$ cat src/rtl/orv64_pmp_csr_file_pkg.sv
// Shared ORV64 PMP definitions: CSR addresses, pmpcfg byte layout, CSR op and FSM encodings.
package orv64_pmp_csr_file_pkg;

   localparam logic [11:0] ORV64_CSR_ADDR_PMPCFG0  = 12'h3A0;
   localparam logic [11:0] ORV64_CSR_ADDR_PMPCFG2  = 12'h3A2;
   localparam logic [11:0] ORV64_CSR_ADDR_PMPADDR0 = 12'h3B0;

   typedef enum logic [1:0] {
      PMP_A_OFF   = 2'd0,
      PMP_A_TOR   = 2'd1,
      PMP_A_NA4   = 2'd2,
      PMP_A_NAPOT = 2'd3
   } pmp_a_e;

   typedef struct packed {
      logic       l;
      logic [1:0] rsvd;
      pmp_a_e     a;
      logic       x;
      logic       w;
      logic       r;
   } pmpcfg_t;

   typedef enum logic [1:0] {
      CSR_OP_READ  = 2'd0,
      CSR_OP_WRITE = 2'd1,
      CSR_OP_SET   = 2'd2,
      CSR_OP_CLEAR = 2'd3
   } csr_op_e;

   typedef enum logic {
      CSR_ST_IDLE = 1'b0,
      CSR_ST_RESP = 1'b1
   } csr_state_e;

endpackage

$ cat src/rtl/orv64_pmp_cfg_byte_wr.sv
// Next-value logic for one pmpcfg byte: lock hold, WARL reject of r=0/w=1, reserved bits cleared.
module orv64_pmp_cfg_byte_wr
   import orv64_pmp_csr_file_pkg::*;
(
   input  pmpcfg_t    old_byte,
   input  logic [7:0] new_byte,
   input  logic       locked,
   output pmpcfg_t    next_byte
);

   pmpcfg_t cand;

   always_comb begin
      cand      = pmpcfg_t'(new_byte);
      cand.rsvd = 2'b00;
      next_byte = cand;
      if (locked || (!cand.r && cand.w)) next_byte = old_byte;
   end

endmodule

$ cat src/rtl/orv64_pmp_csr_file.sv
// Machine-mode PMP CSR file (pmpcfg/pmpaddr) with valid/ready request and response channels.
// Optional macro ORV64_PMP_TOR_LOCK_EN: a locked TOR entry i+1 also locks pmpaddr i.
module orv64_pmp_csr_file
   import orv64_pmp_csr_file_pkg::*;
#(
   parameter int N_ENTRY = 16,
   parameter int PADDR_W = 56
) (
   input  logic                           clk,
   input  logic                           rstn,
   // Handshakes: a beat transfers on the rising edge where valid and ready are both high;
   // valid must stay asserted with stable payload until that edge.
   input  logic                           csr_req_valid,
   output logic                           csr_req_ready,
   input  logic [1:0]                     csr_req_op,
   input  logic [11:0]                    csr_req_addr,
   input  logic [63:0]                    csr_req_wdata,
   output logic                           csr_resp_valid,
   input  logic                           csr_resp_ready,
   output logic [63:0]                    csr_resp_rdata,
   output logic                           csr_resp_illegal,
   output logic [N_ENTRY*8-1:0]           pmpcfg,
   output logic [N_ENTRY*(PADDR_W-2)-1:0] pmpaddr,
   output logic                           pmp_chg_valid,
   output csr_state_e                     csr_state
);

   localparam int AW    = PADDR_W - 2;
   localparam int N_GRP = N_ENTRY / 8;
   localparam logic [11:0] CFG_STRIDE = ORV64_CSR_ADDR_PMPCFG2 - ORV64_CSR_ADDR_PMPCFG0;

   csr_state_e        state_q, state_d;
   pmpcfg_t           cfg_q  [N_ENTRY];
   pmpcfg_t           cfg_d  [N_ENTRY];
   pmpcfg_t           cfg_wr [N_ENTRY];
   logic [AW-1:0]     addr_q [N_ENTRY];
   logic [AW-1:0]     addr_d [N_ENTRY];
   logic [N_ENTRY-1:0] addr_locked, addr_sel;
   logic [N_GRP-1:0]  grp_sel;
   logic [63:0]       old_val, new_val, rdata_q;
   logic              req_accept, req_illegal, do_write, any_chg, chg_q, illegal_q;
   csr_op_e           op;

   assign op         = csr_op_e'(csr_req_op);
   assign req_accept = csr_req_valid && (state_q == CSR_ST_IDLE);
   assign do_write   = req_accept && !req_illegal && (op != CSR_OP_READ);

   always_comb begin
      old_val     = '0;
      req_illegal = 1'b1;
      grp_sel     = '0;
      addr_sel    = '0;
      for (int k = 0; k < N_GRP; k++) begin
         if (csr_req_addr == ORV64_CSR_ADDR_PMPCFG0 + 12'(k) * CFG_STRIDE) begin
            grp_sel[k]  = 1'b1;
            req_illegal = 1'b0;
            for (int j = 0; j < 8; j++) old_val[j*8 +: 8] = cfg_q[k*8 + j];
         end
      end
      for (int i = 0; i < N_ENTRY; i++) begin
         if (csr_req_addr == ORV64_CSR_ADDR_PMPADDR0 + 12'(i)) begin
            addr_sel[i]      = 1'b1;
            req_illegal      = 1'b0;
            old_val[AW-1:0]  = addr_q[i];
         end
      end
   end

   always_comb begin
      case (op)
         CSR_OP_WRITE: new_val = csr_req_wdata;
         CSR_OP_SET:   new_val = old_val | csr_req_wdata;
         CSR_OP_CLEAR: new_val = old_val & ~csr_req_wdata;
         default:      new_val = old_val;
      endcase
   end

   for (genvar i = 0; i < N_ENTRY; i++) begin : g_entry
      orv64_pmp_cfg_byte_wr u_cfg_wr (
         .old_byte  (cfg_q[i]),
         .new_byte  (new_val[(i%8)*8 +: 8]),
         .locked    (cfg_q[i].l),
         .next_byte (cfg_wr[i])
      );
`ifdef ORV64_PMP_TOR_LOCK_EN
      if (i < N_ENTRY - 1) begin : g_tor
         assign addr_locked[i] = cfg_q[i].l || (cfg_q[i+1].l && (cfg_q[i+1].a == PMP_A_TOR));
      end else begin : g_last
         assign addr_locked[i] = cfg_q[i].l;
      end
`else
      assign addr_locked[i] = cfg_q[i].l;
`endif
      assign pmpcfg[i*8 +: 8]    = cfg_q[i];
      assign pmpaddr[i*AW +: AW] = addr_q[i];
   end

   // Lock decisions read the pre-update cfg, so a same-request lock never blocks its own write.
   always_comb begin
      cfg_d   = cfg_q;
      addr_d  = addr_q;
      any_chg = 1'b0;
      if (do_write) begin
         for (int k = 0; k < N_GRP; k++)
            if (grp_sel[k])
               for (int j = 0; j < 8; j++) cfg_d[k*8 + j] = cfg_wr[k*8 + j];
         for (int i = 0; i < N_ENTRY; i++)
            if (addr_sel[i] && !addr_locked[i]) addr_d[i] = new_val[AW-1:0];
      end
      for (int i = 0; i < N_ENTRY; i++)
         if ((cfg_d[i] != cfg_q[i]) || (addr_d[i] != addr_q[i])) any_chg = 1'b1;
   end

   always_ff @(posedge clk or negedge rstn) begin
      if (!rstn) begin
         for (int i = 0; i < N_ENTRY; i++) begin
            cfg_q[i]  <= '0;
            addr_q[i] <= '0;
         end
         chg_q <= 1'b0;
      end else begin
         cfg_q  <= cfg_d;
         addr_q <= addr_d;
         chg_q  <= any_chg;
      end
   end

   always_ff @(posedge clk or negedge rstn) begin
      if (!rstn) begin
         rdata_q   <= '0;
         illegal_q <= 1'b0;
      end else if (req_accept) begin
         rdata_q   <= old_val;
         illegal_q <= req_illegal;
      end
   end

   always_ff @(posedge clk or negedge rstn) begin
      if (!rstn) state_q <= CSR_ST_IDLE;
      else       state_q <= state_d;
   end

   always_comb begin
      state_d = state_q;
      case (state_q)
         CSR_ST_IDLE: if (csr_req_valid)  state_d = CSR_ST_RESP;
         CSR_ST_RESP: if (csr_resp_ready) state_d = CSR_ST_IDLE;
         default:                         state_d = CSR_ST_IDLE;
      endcase
   end

   always_comb begin
      csr_req_ready  = (state_q == CSR_ST_IDLE);
      csr_resp_valid = (state_q == CSR_ST_RESP);
   end

   assign csr_resp_rdata   = rdata_q;
   assign csr_resp_illegal = illegal_q;
   assign pmp_chg_valid    = chg_q;
   assign csr_state        = state_q;

endmodule

$ cat config.mk
export PLATFORM = asap7
export DESIGN_NAME = orv64_pmp_csr_file
export DESIGN_NICKNAME = d
export VERILOG_FILES = /design/src/rtl/orv64_pmp_csr_file_pkg.sv /design/src/rtl/orv64_pmp_cfg_byte_wr.sv /design/src/rtl/orv64_pmp_csr_file.sv
export SDC_FILE = /design/constraint.sdc
export NUM_CORES = 2
export LEC_CHECK = 0
export ABC_AREA = 1
export BUFFER_PORTS_ARGS = -buffer_cell BUFx4_ASAP7_75t_R
export CORE_MARGIN = 1.5
export CORE_UTILIZATION = 65
export CORNER = BC
export CTS_CLUSTER_SIZE = 10
export DETAILED_ROUTE_END_ITERATION = 12
export PLACE_DENSITY_LB_ADDON = 0.2
export SLEW_MARGIN = 20
export SYNTH_ARGS = -nofsm -noshare
export SYNTH_HDL_FRONTEND = slang
export SYNTH_SLANG_ARGS = --single-unit
$ cat constraint.sdc
# times in ps, capacitances in fF
create_clock -name clk -period 1110 [get_ports clk]
set_input_delay 55.5 -clock clk [delete_from_list [all_inputs] [get_ports clk]]
set_output_delay 55.5 -clock clk [all_outputs]
set_load 3 [all_outputs]
$ cat asap7_excerpts/config.mk
# Excerpt of asap7/config.mk
# The design's config.mk overrides what is set with ?=.
export DONT_USE_CELLS          = *x1p*_ASAP7* *xp*_ASAP7*
export DONT_USE_CELLS          += SDF* ICG*
export IO_PLACER_H             ?= M4
export IO_PLACER_V             ?= M5
export PLACE_DENSITY ?= 0.60
export MIN_ROUTING_LAYER       ?= M2
export MIN_CLK_ROUTING_LAYER   ?= M4
export MAX_ROUTING_LAYER       ?= M7
$ cat asap7_excerpts/tech.lef
# Excerpt of asap7/lef/asap7_tech_1x_201209.lef
LAYER M1
  TYPE ROUTING ;
  DIRECTION VERTICAL ;
  PITCH 0.036 ;
  WIDTH 0.018 ;
END M1
LAYER M2
  TYPE ROUTING ;
  DIRECTION HORIZONTAL ;
  WIDTH 0.018 ;
  PITCH 0.045 0.036 ;
END M2
LAYER M3
  TYPE ROUTING ;
  DIRECTION VERTICAL ;
  PITCH 0.036 ;
  WIDTH 0.018 ;
END M3
LAYER M4
  TYPE ROUTING ;
  DIRECTION HORIZONTAL ;
  PITCH 0.048 ;
  WIDTH 0.024 ;
END M4
LAYER M5
  TYPE ROUTING ;
  DIRECTION VERTICAL ;
  PITCH 0.048 ;
  WIDTH 0.024 ;
END M5
LAYER M6
  TYPE ROUTING ;
  DIRECTION HORIZONTAL ;
  PITCH 0.064 ;
  WIDTH 0.032 ;
END M6
LAYER M7
  TYPE ROUTING ;
  DIRECTION VERTICAL ;
  PITCH 0.064 ;
  WIDTH 0.032 ;
  TYPE ROUTING ;
  DIRECTION VERTICAL ;
END M7
# Excerpt of asap7/lef/asap7sc7p5t_28_R_1x_220121a.lef
SITE asap7sc7p5t
  CLASS CORE ;
  SIZE 0.054 BY 0.270 ;
END asap7sc7p5t
$ cat asap7_excerpts/setRC.tcl
# Excerpt of asap7/setRC.tcl
# kohm/um and fF/um, for estimates until the routed wires are extracted.
set_layer_rc -layer M2 -resistance 4.62311E-02 -capacitance 1.84542E-01
set_layer_rc -layer M3 -resistance 3.63251E-02 -capacitance 1.53955E-01
set_layer_rc -layer M4 -resistance 2.03083E-02 -capacitance 1.89434E-01
set_layer_rc -layer M5 -resistance 1.93005E-02 -capacitance 1.71593E-01
set_layer_rc -layer M6 -resistance 1.18619E-02 -capacitance 1.76146E-01
set_layer_rc -layer M7 -resistance 1.25311E-02 -capacitance 1.47030E-01
set_wire_rc -signal -resistance 3.23151E-02 -capacitance 1.73323E-01
set_wire_rc -clock -resistance 5.13971E-02 -capacitance 1.44549E-01
$ cat asap7_excerpts/cells.lib
/* Excerpt of the cell library that the flow read, with its values unchanged. It holds, for a
   selection of cell families, the type with the most total area after synthesis. It also covers
   part of the worst setup path after layout. Delay tables are given for some arcs of that path, cut
   to the rows and columns near its slews and loads. Where several tables fit an arc's edges, the
   slowest sets its delay; tables that set no delay on this path are left out. Units and nominal
   conditions, the same in each file, are given once. Everything else is left out. */
/* asap7/lib/NLDM/asap7sc7p5t_AO_RVT_FF_nldm_211120.lib.gz */
library (asap7sc7p5t_AO_RVT_FF_nldm_211120) {
  delay_model : table_lookup;
  capacitive_load_unit (1,ff);
  leakage_power_unit : "1pW";
  time_unit : "1ps";
  voltage_unit : "1V";
  nom_temperature : 0;
  nom_voltage : 0.77;
  operating_conditions (PVT_0P77V_0C) {
    process : 1;
    temperature : 0;
    voltage : 0.77;
  }
  lu_table_template (delay_template_7x7_x1) {
    variable_1 : input_net_transition;
    variable_2 : total_output_net_capacitance;
  }
  cell (AOI21x1_ASAP7_75t_R) {
    area : 0.11664;
    leakage_power () {
      value : 80.7926;
    }
    pin (Y) {
      direction : output;
      function : "(!A1 * !B) + (!A2 * !B)";
      max_capacitance : 23.04;
    }
    pin (A1) {
      direction : input;
      capacitance : 1.23979;
    }
    pin (A2) {
      direction : input;
      capacitance : 1.08977;
    }
    pin (B) {
      direction : input;
      capacitance : 1.24162;
    }
  }
  cell (AOI22x1_ASAP7_75t_R) {
    area : 0.1458;
    pin (Y) {
      direction : output;
      function : "(!A1 * !B1) + (!A1 * !B2) + (!A2 * !B1) + (!A2 * !B2)";
      max_capacitance : 46.08;
      timing () {
        related_pin : "A1";
        timing_sense : negative_unate;
        timing_type : combinational;
        when : "(A2 * !B1 * B2)";
        cell_fall (delay_template_7x7_x1) {
          index_1 ("20, 40, 80");
          index_2 ("0.72, 1.44");
          values ( \
            "8.01352, 9.9181", \
            "9.64191, 12.0172", \
            "11.6481, 14.6652" \
          );
        }
      }
    }
    pin (A1) {
      direction : input;
      capacitance : 1.19891;
    }
    pin (A2) {
      direction : input;
      capacitance : 1.33496;
    }
    pin (B1) {
      direction : input;
      capacitance : 1.10319;
    }
    pin (B2) {
      direction : input;
      capacitance : 1.24856;
    }
  }
}
/* asap7/lib/NLDM/asap7sc7p5t_INVBUF_RVT_FF_nldm_220122.lib.gz */
library (asap7sc7p5t_INVBUF_RVT_FF_nldm_211120) {
  lu_table_template (delay_template_7x7_x1) {
    variable_1 : input_net_transition;
    variable_2 : total_output_net_capacitance;
  }
  cell (INVx2_ASAP7_75t_R) {
    area : 0.05832;
    pin (Y) {
      direction : output;
      function : "!A";
      max_capacitance : 92.16;
      timing () {
        related_pin : "A";
        timing_sense : negative_unate;
        timing_type : combinational;
        cell_fall (delay_template_7x7_x1) {
          index_1 ("160, 320");
          index_2 ("11.52, 23.04");
          values ( \
            "45.5245, 69.041", \
            "58.4144, 90.0868" \
          );
        }
      }
    }
    pin (A) {
      direction : input;
      capacitance : 1.32045;
    }
  }
}
/* asap7/lib/NLDM/asap7sc7p5t_SIMPLE_RVT_FF_nldm_211120.lib.gz */
library (asap7sc7p5t_SIMPLE_RVT_FF_nldm_250407) {
  lu_table_template (delay_template_7x7) {
    variable_1 : input_net_transition;
    variable_2 : total_output_net_capacitance;
  }
  cell (AND2x2_ASAP7_75t_R) {
    area : 0.08748;
    pin (Y) {
      direction : output;
      function : "(A * B)";
      max_capacitance : 92.16;
      timing () {
        related_pin : "A";
        timing_sense : positive_unate;
        timing_type : combinational;
        cell_rise (delay_template_7x7) {
          index_1 ("5, 10");
          index_2 ("1.44, 2.88");
          values ( \
            "14.6598, 17.17", \
            "15.6383, 18.1461" \
          );
        }
      }
    }
    pin (A) {
      direction : input;
      capacitance : 0.565527;
    }
    pin (B) {
      direction : input;
      capacitance : 0.577011;
    }
  }
  cell (NAND2x1_ASAP7_75t_R) {
    area : 0.08748;
    cell_leakage_power : 73.0228;
    leakage_power () {
      value : 73.0228;
    }
    pin (Y) {
      direction : output;
      function : "(!A) + (!B)";
      max_capacitance : 46.08;
    }
    pin (A) {
      direction : input;
      capacitance : 1.07898;
    }
    pin (B) {
      direction : input;
      capacitance : 1.08055;
    }
  }
  cell (NOR2x1_ASAP7_75t_R) {
    area : 0.08748;
    cell_leakage_power : 45.8729;
    leakage_power () {
      value : 45.8729;
    }
    pin (Y) {
      direction : output;
      function : "(!A * !B)";
      max_capacitance : 46.08;
    }
    pin (A) {
      direction : input;
      capacitance : 1.08944;
    }
    pin (B) {
      direction : input;
      capacitance : 1.10419;
    }
  }
  cell (NOR2x2_ASAP7_75t_R) {
    area : 0.1458;
    pin (Y) {
      direction : output;
      function : "(!A * !B)";
      max_capacitance : 92.16;
      timing () {
        related_pin : "A";
        timing_sense : negative_unate;
        timing_type : combinational;
        cell_rise (delay_template_7x7) {
          index_1 ("20, 40, 80, 160");
          index_2 ("46.08, 92.16");
          values ( \
            "68.2467, 127.481", \
            "73.1102, 132.35", \
            "82.6742, 142.055", \
            "100.323, 161.283" \
          );
        }
      }
    }
    pin (A) {
      direction : input;
      capacitance : 2.10831;
    }
    pin (B) {
      direction : input;
      capacitance : 2.22658;
    }
  }
}
/* asap7/lib/NLDM/asap7sc7p5t_SEQ_RVT_FF_nldm_220123.lib */
library (asap7sc7p5t_SEQ_RVT_FF_nldm_220123) {
  cell (DFFASRHQNx1_ASAP7_75t_R) {
    area : 0.37908;
    leakage_power () {
      value : 190.671;
    }
    pin (QN) {
      direction : output;
      function : "IQN";
      max_capacitance : 46.08;
    }
    pin (CLK) {
      direction : input;
      capacitance : 0.503152;
    }
    pin (D) {
      direction : input;
      capacitance : 0.623429;
    }
    pin (RESETN) {
      direction : input;
      capacitance : 0.802909;
    }
    pin (SETN) {
      direction : input;
      capacitance : 1.16446;
    }
    ff (IQN,IQNN) {
      clear : "!SETN";
      clocked_on : "CLK";
      next_state : "!D";
      preset : "!RESETN";
    }
  }
}
======== Yosys cells after proc, flatten, opt, wreduce, memory -nomap -nowiden ========
Index checks and enable logic that the tools add are counted.
operators by class
  equal/unequal tests ..................... 53
  mux-type cells .......................... 110
  bitwise gates (word level) .............. 4
  reductions and logical operators ........ 85
operators by type and width
  operator                count
  $mux W54                32
  $mux W864               1
  $ne A54 B54 Y1          16
  $mux W64                4
  $eq A12 B10 Y1 const B  18
  $pmux W64 S3            1
  $mux W128               1
  $mux W8                 16
  $ne A8 B8 Y1            16
  $and A64 B64 Y64        1
  $not A64 Y64            1
  $or A64 B64 Y64         1
  $mux W1                 54
  $logic_or A1 B1 Y1      32
  $logic_and A1 B1 Y1     27
  $logic_not A1 Y1        25
  $eq A2 B2 Y1 const B    2
  $eq A2 B1 Y1 const B    1
  $pmux W1 S2             1
  $reduce_bool A2 Y1      1
  $not A1 Y1              1
word-level totals
  register bits after elaboration ......... 1059
  logic and storage cells ................. 368

======== Logic depth before layout (Yosys ltp) ========
  word-level depth ........................ 45
  gate-level depth with buffers ........... 32
  gate-level depth less buffers ........... 30

======== Modules after synthesis ========
From an unflattened synthesis, not the netlist that was laid out.
unflattened totals
  cell total of the unflattened synthesis .. 10931
  area, all modules ....................... 1287.152 um2
modules (own cells, without submodules)
  module                 instances  cells each  area each (um2)  sequential area each (um2)
  orv64_pmp_csr_file     1          10563       1255.192         401.446
  orv64_pmp_cfg_byte_wr  16         23          1.997            0.000

======== Least setup slack after synthesis ========
OpenSTA, ideal clock, no wires.
  path type ............................... input to register
  start point ............................. input port csr_req_addr[9]
  end point ............................... register chg_q (netlist: pmp_chg_valid)
  setup time .............................. 15.4 ps
  arrival time ............................ 466.1 ps
  data required time ...................... 1094.6 ps
  setup slack ............................. 628.6 ps
  stages on the path ...................... 29
  path buffers ............................ 5
  cell sequence ........................... AND2x2 NAND2x2 BUFx6f OR4x1 BUFx4f AND2x2 INVx1 NOR3x1 AOI21x1 NAND2x2 INVx4 BUFx12f AND3x1 BUFx6f BUFx6f NAND2x1 OAI22x1 NOR2x1 NAND2x1 NOR2x1 NAND2x1 NOR2x1 NAND2x1 NOR2x1 NAND2x1 NOR2x1 NAND3x1 NOR3x1 NAND3x1
on the way
  cells in the longest elaborated chain, start to end .. 45
  elaborated cells between the ends (all ways) .. 226
RTL lines
  what                                                        line                                                RTL
  start, declared                                             orv64_pmp_csr_file.sv:16                            input logic [11:0] csr_req_addr,
  $eq A12 B10 Y1                                              orv64_pmp_csr_file.sv:54                            if (csr_req_addr == ORV64_CSR_ADDR_PMPCFG0 + 12'(k) * CFG_STRIDE) begin
  $mux W64 (2 in a row)                                       orv64_pmp_csr_file.sv:54
  $mux W54 (16 in a row)                                      orv64_pmp_csr_file.sv:61                            if (csr_req_addr == ORV64_CSR_ADDR_PMPADDR0 + 12'(i)) begin
  $and A64 B64 Y64 / $or A64 B64 Y64 (equally long branches)  orv64_pmp_csr_file.sv:73, orv64_pmp_csr_file.sv:72
  $pmux W64 S3                                                orv64_pmp_csr_file.sv:70                            case (op)
  $logic_not A1 Y1                                            orv64_pmp_cfg_byte_wr.sv:17                         if (locked || (!cand.r && cand.w)) next_byte = old_byte;
  $logic_and A1 B1 Y1                                         orv64_pmp_cfg_byte_wr.sv:17
  $logic_or A1 B1 Y1                                          orv64_pmp_cfg_byte_wr.sv:17
  $mux W8                                                     orv64_pmp_cfg_byte_wr.sv:17
  $mux W64                                                    orv64_pmp_csr_file.sv:105                           if (grp_sel[k])
  $mux W128                                                   orv64_pmp_csr_file.sv:103                           if (do_write) begin
  $ne A8 B8 Y1                                                orv64_pmp_csr_file.sv:111                           if ((cfg_d[i] != cfg_q[i]) || (addr_d[i] != addr_q[i])) any_chg = 1'b1;
  $logic_or A1 B1 Y1                                          orv64_pmp_csr_file.sv:111
  $mux W1 (15 in a row)                                       orv64_pmp_csr_file.sv:111
  $mux W1 (*)                                                 orv64_pmp_csr_file.sv:111
  net any_chg                                                 orv64_pmp_csr_file.sv:41                            logic req_accept, req_illegal, do_write, any_chg, chg_q, illegal_q;
  end signal, assigned                                        orv64_pmp_csr_file.sv:124                           chg_q <= any_chg;
  end, declared                                               orv64_pmp_csr_file.sv:41
Mark *: on every way through the listed nets, which the timed path passes. The rest lies on a longest branch.
A chain may end at the register's enable or synchronous reset.

======== Worst setup path in the final report ========
Same ends and word-level chain as after synthesis.

======== Cells and area after synthesis, for the excerpt's cell types ========
instances and area
  cell              count  area (um2)
  DFFASRHQNx1       1059   401.446
  NOR2x1            1426   124.746
  NAND2x1           1330   116.348
  AOI21x1           572    66.718
  AND2x2            337    29.481
  AOI22x1           114    16.621
  INVx2             20     1.166
  NOR2x2            8      1.166
  other types (33)  5504   515.272
  all cells         10370  1272.965

======== Worst setup path after layout, arc by arc ========
Loads are pin plus wire capacitance. Wire resistance can move a delay away from a plain table lookup.
start of the path
  path type ............................... input to register
  arrival at the input port ............... 55.5 ps
arcs
  cell     timing arc  edge in and out  wire delay to the input (ps)  slew at the input (ps)  load (fF)  cell delay (ps)  arrival at the output (ps)
  BUFx4    A -> Y      rise -> rise     0.1                           0.2                     1.99       15.6             71.2
  AND2x2   A -> Y      rise -> rise     0.2                           8.4                     2.25       16.7             88.0
  NAND2x2  B -> Y      rise -> fall     0.2                           10.9                    22.91      20.8             109.0
  NOR2x2   A -> Y      fall -> rise     8.8                           67.1                    53.39      78.0             195.8
  NAND2x2  B -> Y      rise -> fall     22.2                          188.8                   19.10      52.4             270.4
  NAND2x1  A -> Y      fall -> rise     0.5                           94.7                    7.36       52.3             323.2
  OR3x1    B -> Y      rise -> rise     0.8                           68.2                    1.25       20.8             344.8
  NOR2x1   B -> Y      rise -> fall     0.1                           10.9                    2.84       12.6             357.4
  AOI21x1  A1 -> Y     fall -> rise     0.3                           21.0                    22.18      61.8             419.6
  NAND2x2  B -> Y      rise -> fall     6.0                           156.3                   9.71       35.4             461.0
  INVx4    A -> Y      fall -> rise     0.4                           55.8                    47.41      39.1             500.5
  AND3x2   A -> Y      rise -> rise     24.3                          115.6                   68.17      113.0            637.8
  INVx2    A -> Y      rise -> fall     39.9                          257.5                   12.02      52.3             729.9
  BUFx3    A -> Y      fall -> fall     5.4                           82.6                    44.39      51.2             786.5
  NOR2x1   A -> Y      fall -> rise     28.0                          119.9                   2.72       26.7             841.2
  AOI22x1  A1 -> Y     rise -> fall     0.3                           47.7                    1.19       11.6             853.1
  NAND2x1  B -> Y      fall -> rise     0.1                           16.8                    2.10       13.7             866.9
  NOR2x1   A -> Y      rise -> fall     0.5                           19.4                    2.50       15.5             882.9
  NAND2x1  B -> Y      fall -> rise     0.5                           19.0                    3.74       18.9             902.3
  NOR2x1   A -> Y      rise -> fall     0.8                           28.6                    1.31       14.2             917.3
  NAND2x1  A -> Y      fall -> rise     0.1                           15.3                    1.41       13.0             930.4
  NOR2x1   B -> Y      rise -> fall     0.2                           15.0                    1.87       11.3             941.9
  NAND2x1  B -> Y      fall -> rise     0.3                           17.9                    1.61       12.7             954.9
  NOR2x1   B -> Y      rise -> fall     0.2                           16.0                    1.37       10.2             965.3
  NAND3x1  C -> Y      fall -> rise     0.1                           14.3                    0.70       13.9             979.3
end of the path
  arrival time ............................ 979.4 ps
  data required time ...................... 1179.9 ps
  setup slack ............................. 200.5 ps

==> results.md <==
- Status: finished, violations left
- Failing checks: capacitance limit
- Relative slew slack: 5.08%
- First-pass GRT wire length: 87,900 µm
- Clock share of power: 60.9%
- Mapped Avg Cell Area: 0.123 µm²
- Die area: 2230 µm²
- CP Data Arrival Time: 979 ps
- Tmin final: 909 ps
- Pins Over Slew Limit: 0
- Non-Filler Instances: 12,600
- Count of cell types in the netlist: 41
- Die X: 47.3 µm
- Critical path peak fanout: 32
- YS warnings: 1
- Skew final: 16.4 ps
- Final period utilization: 81.9%
- Unrepaired setup endpoints after global routing: false
- DP HPWL: 51,600 µm
- Placed cell count: 12,500
- Maxcap violations: 2
- Routed Wire Length: 69,600 µm
- Starting density of the core: 65.4%
- Remaining Overflow, GRT: 0
- TritonCTS clock tree: done
- Rows: 163
- Core area: 1950 µm²
- Synthesis-to-finish area growth: 15.4%
- RD Place Congestion: 0.848
- Vias: 133,000
- Vias per cell: 10.6
- CP required: 1180 ps
- Async S/R FF share, synth: 100%
- Ys flop type: DFFASRHQNx1
- Share of layout cells above drive strength 1: 19.6%
- Comb pwr share: 10.0%
- Hold Crit Class: in -> reg
- PortBufs: 1,139
- Power per cell area: 2300 nW/µm²
- R2R cell count: 21
- Pre-antenna DRT Iters: 9
- Clock Latency Late Sink: 96 ps
- Antenna Cells: 0
- Worst setup path category: in -> reg
- Post-synthesis sequential area ratio: 31.5%
- Hold Path Cell Cnt: 5
- CTS H-tree depth: 3
- Hold Fails Final Rpt: 0
- CTS buffer count: 115
- Global Route Usage Sum: 35.6%
- Drc violations: 0
- Sequential Power Share: 29.2%
- Clk buf depth: 3
- Final setup fails: 0
- Num ports: 1,143
- Layout fillers: 9,978
- Vias in the first global route: 105,000
- Largest net degree at the start of global routing: 110
- Setup TNS: 0 ps
- Antenna Nets Post-Route: 0
- CTS root buf: BUFx16f
- # nets final: 12,300
- Initial DRC count: 5,554
- Leak: 0.996 µW
- Max Freq: 1.10 GHz
- Clk sinks: 1,059
- Peak supply drop: 1.82 mV
- Number of synthesized register bits: 1,059
- Vert. Die Dim: 47.3 µm
- Psw: 927 µW
- Cells after Synth: 10,400
- CP endpoint kind: flip-flop
- Mapped cell area: 1270 µm²
- Startpoint Class: input port
- WL per Instance: 5.51 µm
- CTS clk-pin slew, worst paths: 10 ps
- Switch share: 27.5%
- Worst Max-Slew Pin Slew: 304 ps
- P_int: 2450 µW
synth_stat cells (65+ instances only):
| master | n | share of area, % |
|---|---|---|
| AO21x1 | 641 | 4.4 |
| BUFx2 | 569 | 3.3 |
| AOI21x1 | 572 | 5.2 |
| INVx1 | 1404 | 4.8 |
| AND2x2 | 337 | 2.3 |
| AND3x1 | 333 | 2.3 |
| NOR3x1 | 162 | 2.0 |
| DFFASRHQNx1 | 1059 | 32 |
| OR3x1 | 286 | 2.0 |
| OAI22x1 | 76 | 0.87 |
| BUFx3 | 99 | 0.68 |
| AND4x1 | 65 | 0.52 |
| NAND2x1 | 1330 | 9.1 |
| AOI22x1 | 114 | 1.3 |
| OAI21x1 | 467 | 4.3 |
| OA21x2 | 451 | 3.6 |
| NAND3x1 | 659 | 8.3 |
| NOR2x1 | 1426 | 9.8 |
cell families (layout without fill, tap and decap cells):
logic type | Yosys count | in the layout | synth area share, %
AOI/OAI and AO/OA | 2512 | 2512 | 22.1
xor gates and xnor gates | 5 | 5 | 0.0630
buffers and inverters | 2134 | 2922 | 9.31
DFF | 1059 | 1059 | 31.5
other | 1 | 1059 | 0.00344
and+or+nand+nor | 4659 | 4659 | 37.0
sequential cells by signal, indices dropped and copies added (netlist names):
| signal | cells |
|---|---|
| csr_resp_illegal | 1 |
| csr_resp_valid | 1 |
| pmpaddr | 864 |
| pmpcfg | 128 |
| csr_resp_rdata | 64 |
| pmp_chg_valid | 1 |
area by class of cell:
class | count | area, µm² | share of cell area, %
clock inverters | 5 | 1.20 | 0.0814
multi-input cells | 7176 | 754 | 51.3
flip-flops and latches | 1059 | 401 | 27.3
well taps | 408 | 11.9 | 0.810
tie cells | 1059 | 46.3 | 3.15
inverters | 1430 | 63.2 | 4.30
repair buffers | 1369 | 141 | 9.59
clock buffers | 118 | 50.2 | 3.42
repair_timing:
action,CTS,global route
endpoints found under the setup margin,0,0
resized for setup,0,0
setup buffers,0,0
endpoints found under the hold margin,129,0
hold buffers,7,0
critical path, cell delays in order:
cell     delay (ps)
BUFx4            16
AND2x2           17
NAND2x2          21
NOR2x2           78
NAND2x2          52
NAND2x1          52
OR3x1            21
NOR2x1           13
AOI21x1          62
NAND2x2          35
INVx4            39
AND3x2          113
INVx2            52
BUFx3            51
NOR2x1           27
AOI22x1          12
NAND2x1          14
NOR2x1           16
NAND2x1          19
NOR2x1           14
NAND2x1          13
NOR2x1           11
NAND2x1          13
NOR2x1           10
NAND3x1          14
through the flow:
| stage | total power, µW | setup slack, ps | cell area (µm²) | utilization (%) | hold slack, ps |
|---|---|---|---|---|---|
| CTS | 3300 | 300 | 1470 | 75.4 | 0.734 |
| detailed placement | 1320 | 207 | 1410 | 72.7 | 39.4 |
| floorplan | 1210 | 629 | 1320 | - | 38.1 |
| finish | 3370 | 201 | 1470 | 75.5 | 8.11 |
| global route | 3370 | 255 | 1470 | 75.5 | 9.51 |
| global placement | 1310 | 215 | 1410 | 72.6 | 38.9 |
power by group through the flow:
stage / registers, µW / logic (µW) / clock network (µW)
floorplan: 1000 / 210 / 0
global placement: 1000 / 307 / 0
detailed placement: 1000 / 313 / 0
CTS: 985 / 315 / 2000
global route: 985 / 334 / 2050
finish: 985 / 336 / 2050
final timing paths:
| kind | slack, ps | start | end |
|---|---|---|---|
| max in group asynchronous | 812 | rstn | pmpaddr[720]$_DFF_PN0_ |
| worst min register to register | 40 | pmpaddr[573]$_DFF_PN0_ | pmpaddr[573]$_DFF_PN0_ |
| worst min-delay path | 8 | csr_req_wdata[63] | pmpcfg[127]$_DFF_PN0_ |
| worst max-delay path | 201 | csr_req_addr[9] | pmp_chg_valid$_DFF_PN0_ |
| worst max register to register | 262 | csr_resp_valid$_DFF_PN0_ | pmp_chg_valid$_DFF_PN0_ |
| min in group asynchronous | 24 | rstn | pmpaddr[773]$_DFF_PN0_ |
per-layer routing:
metal	vias to the layer above	routed length (µm)	share of wire, %	GRT usage [%]
M7	-	196	0.28	0.454
M6	146	2500	3.6	3.38
M5	2014	9120	13	24.9
M4	7980	19600	28	36.7
M3	23700	25700	37	57.7
M2	63300	12500	18	58.9
M1	36200	-	-	-
placed cells by master, fill, tap and decap left out, types with 29 or more instances in the layout:
cell type	count
NOR2x1	1423
INVx1	1395
NAND2x1	1330
BUFx4	1138
DFFASRHQNx1	1059
TIEHIx1	1059
NAND3x1	658
AO21x1	641
AOI21x1	572
OAI21x1	467
OA21x2	451
AND2x2	337
AND3x1	317
OR3x1	286
BUFx3	174
NOR3x1	162
AOI22x1	114
BUFx24	108
OAI22x1	76
AND4x1	65
AO221x1	51
AOI221x1	50
AO22x1	33
BUFx6f	30
INVx2	29
No activity file was read; power rests on OpenSTA's default activity.
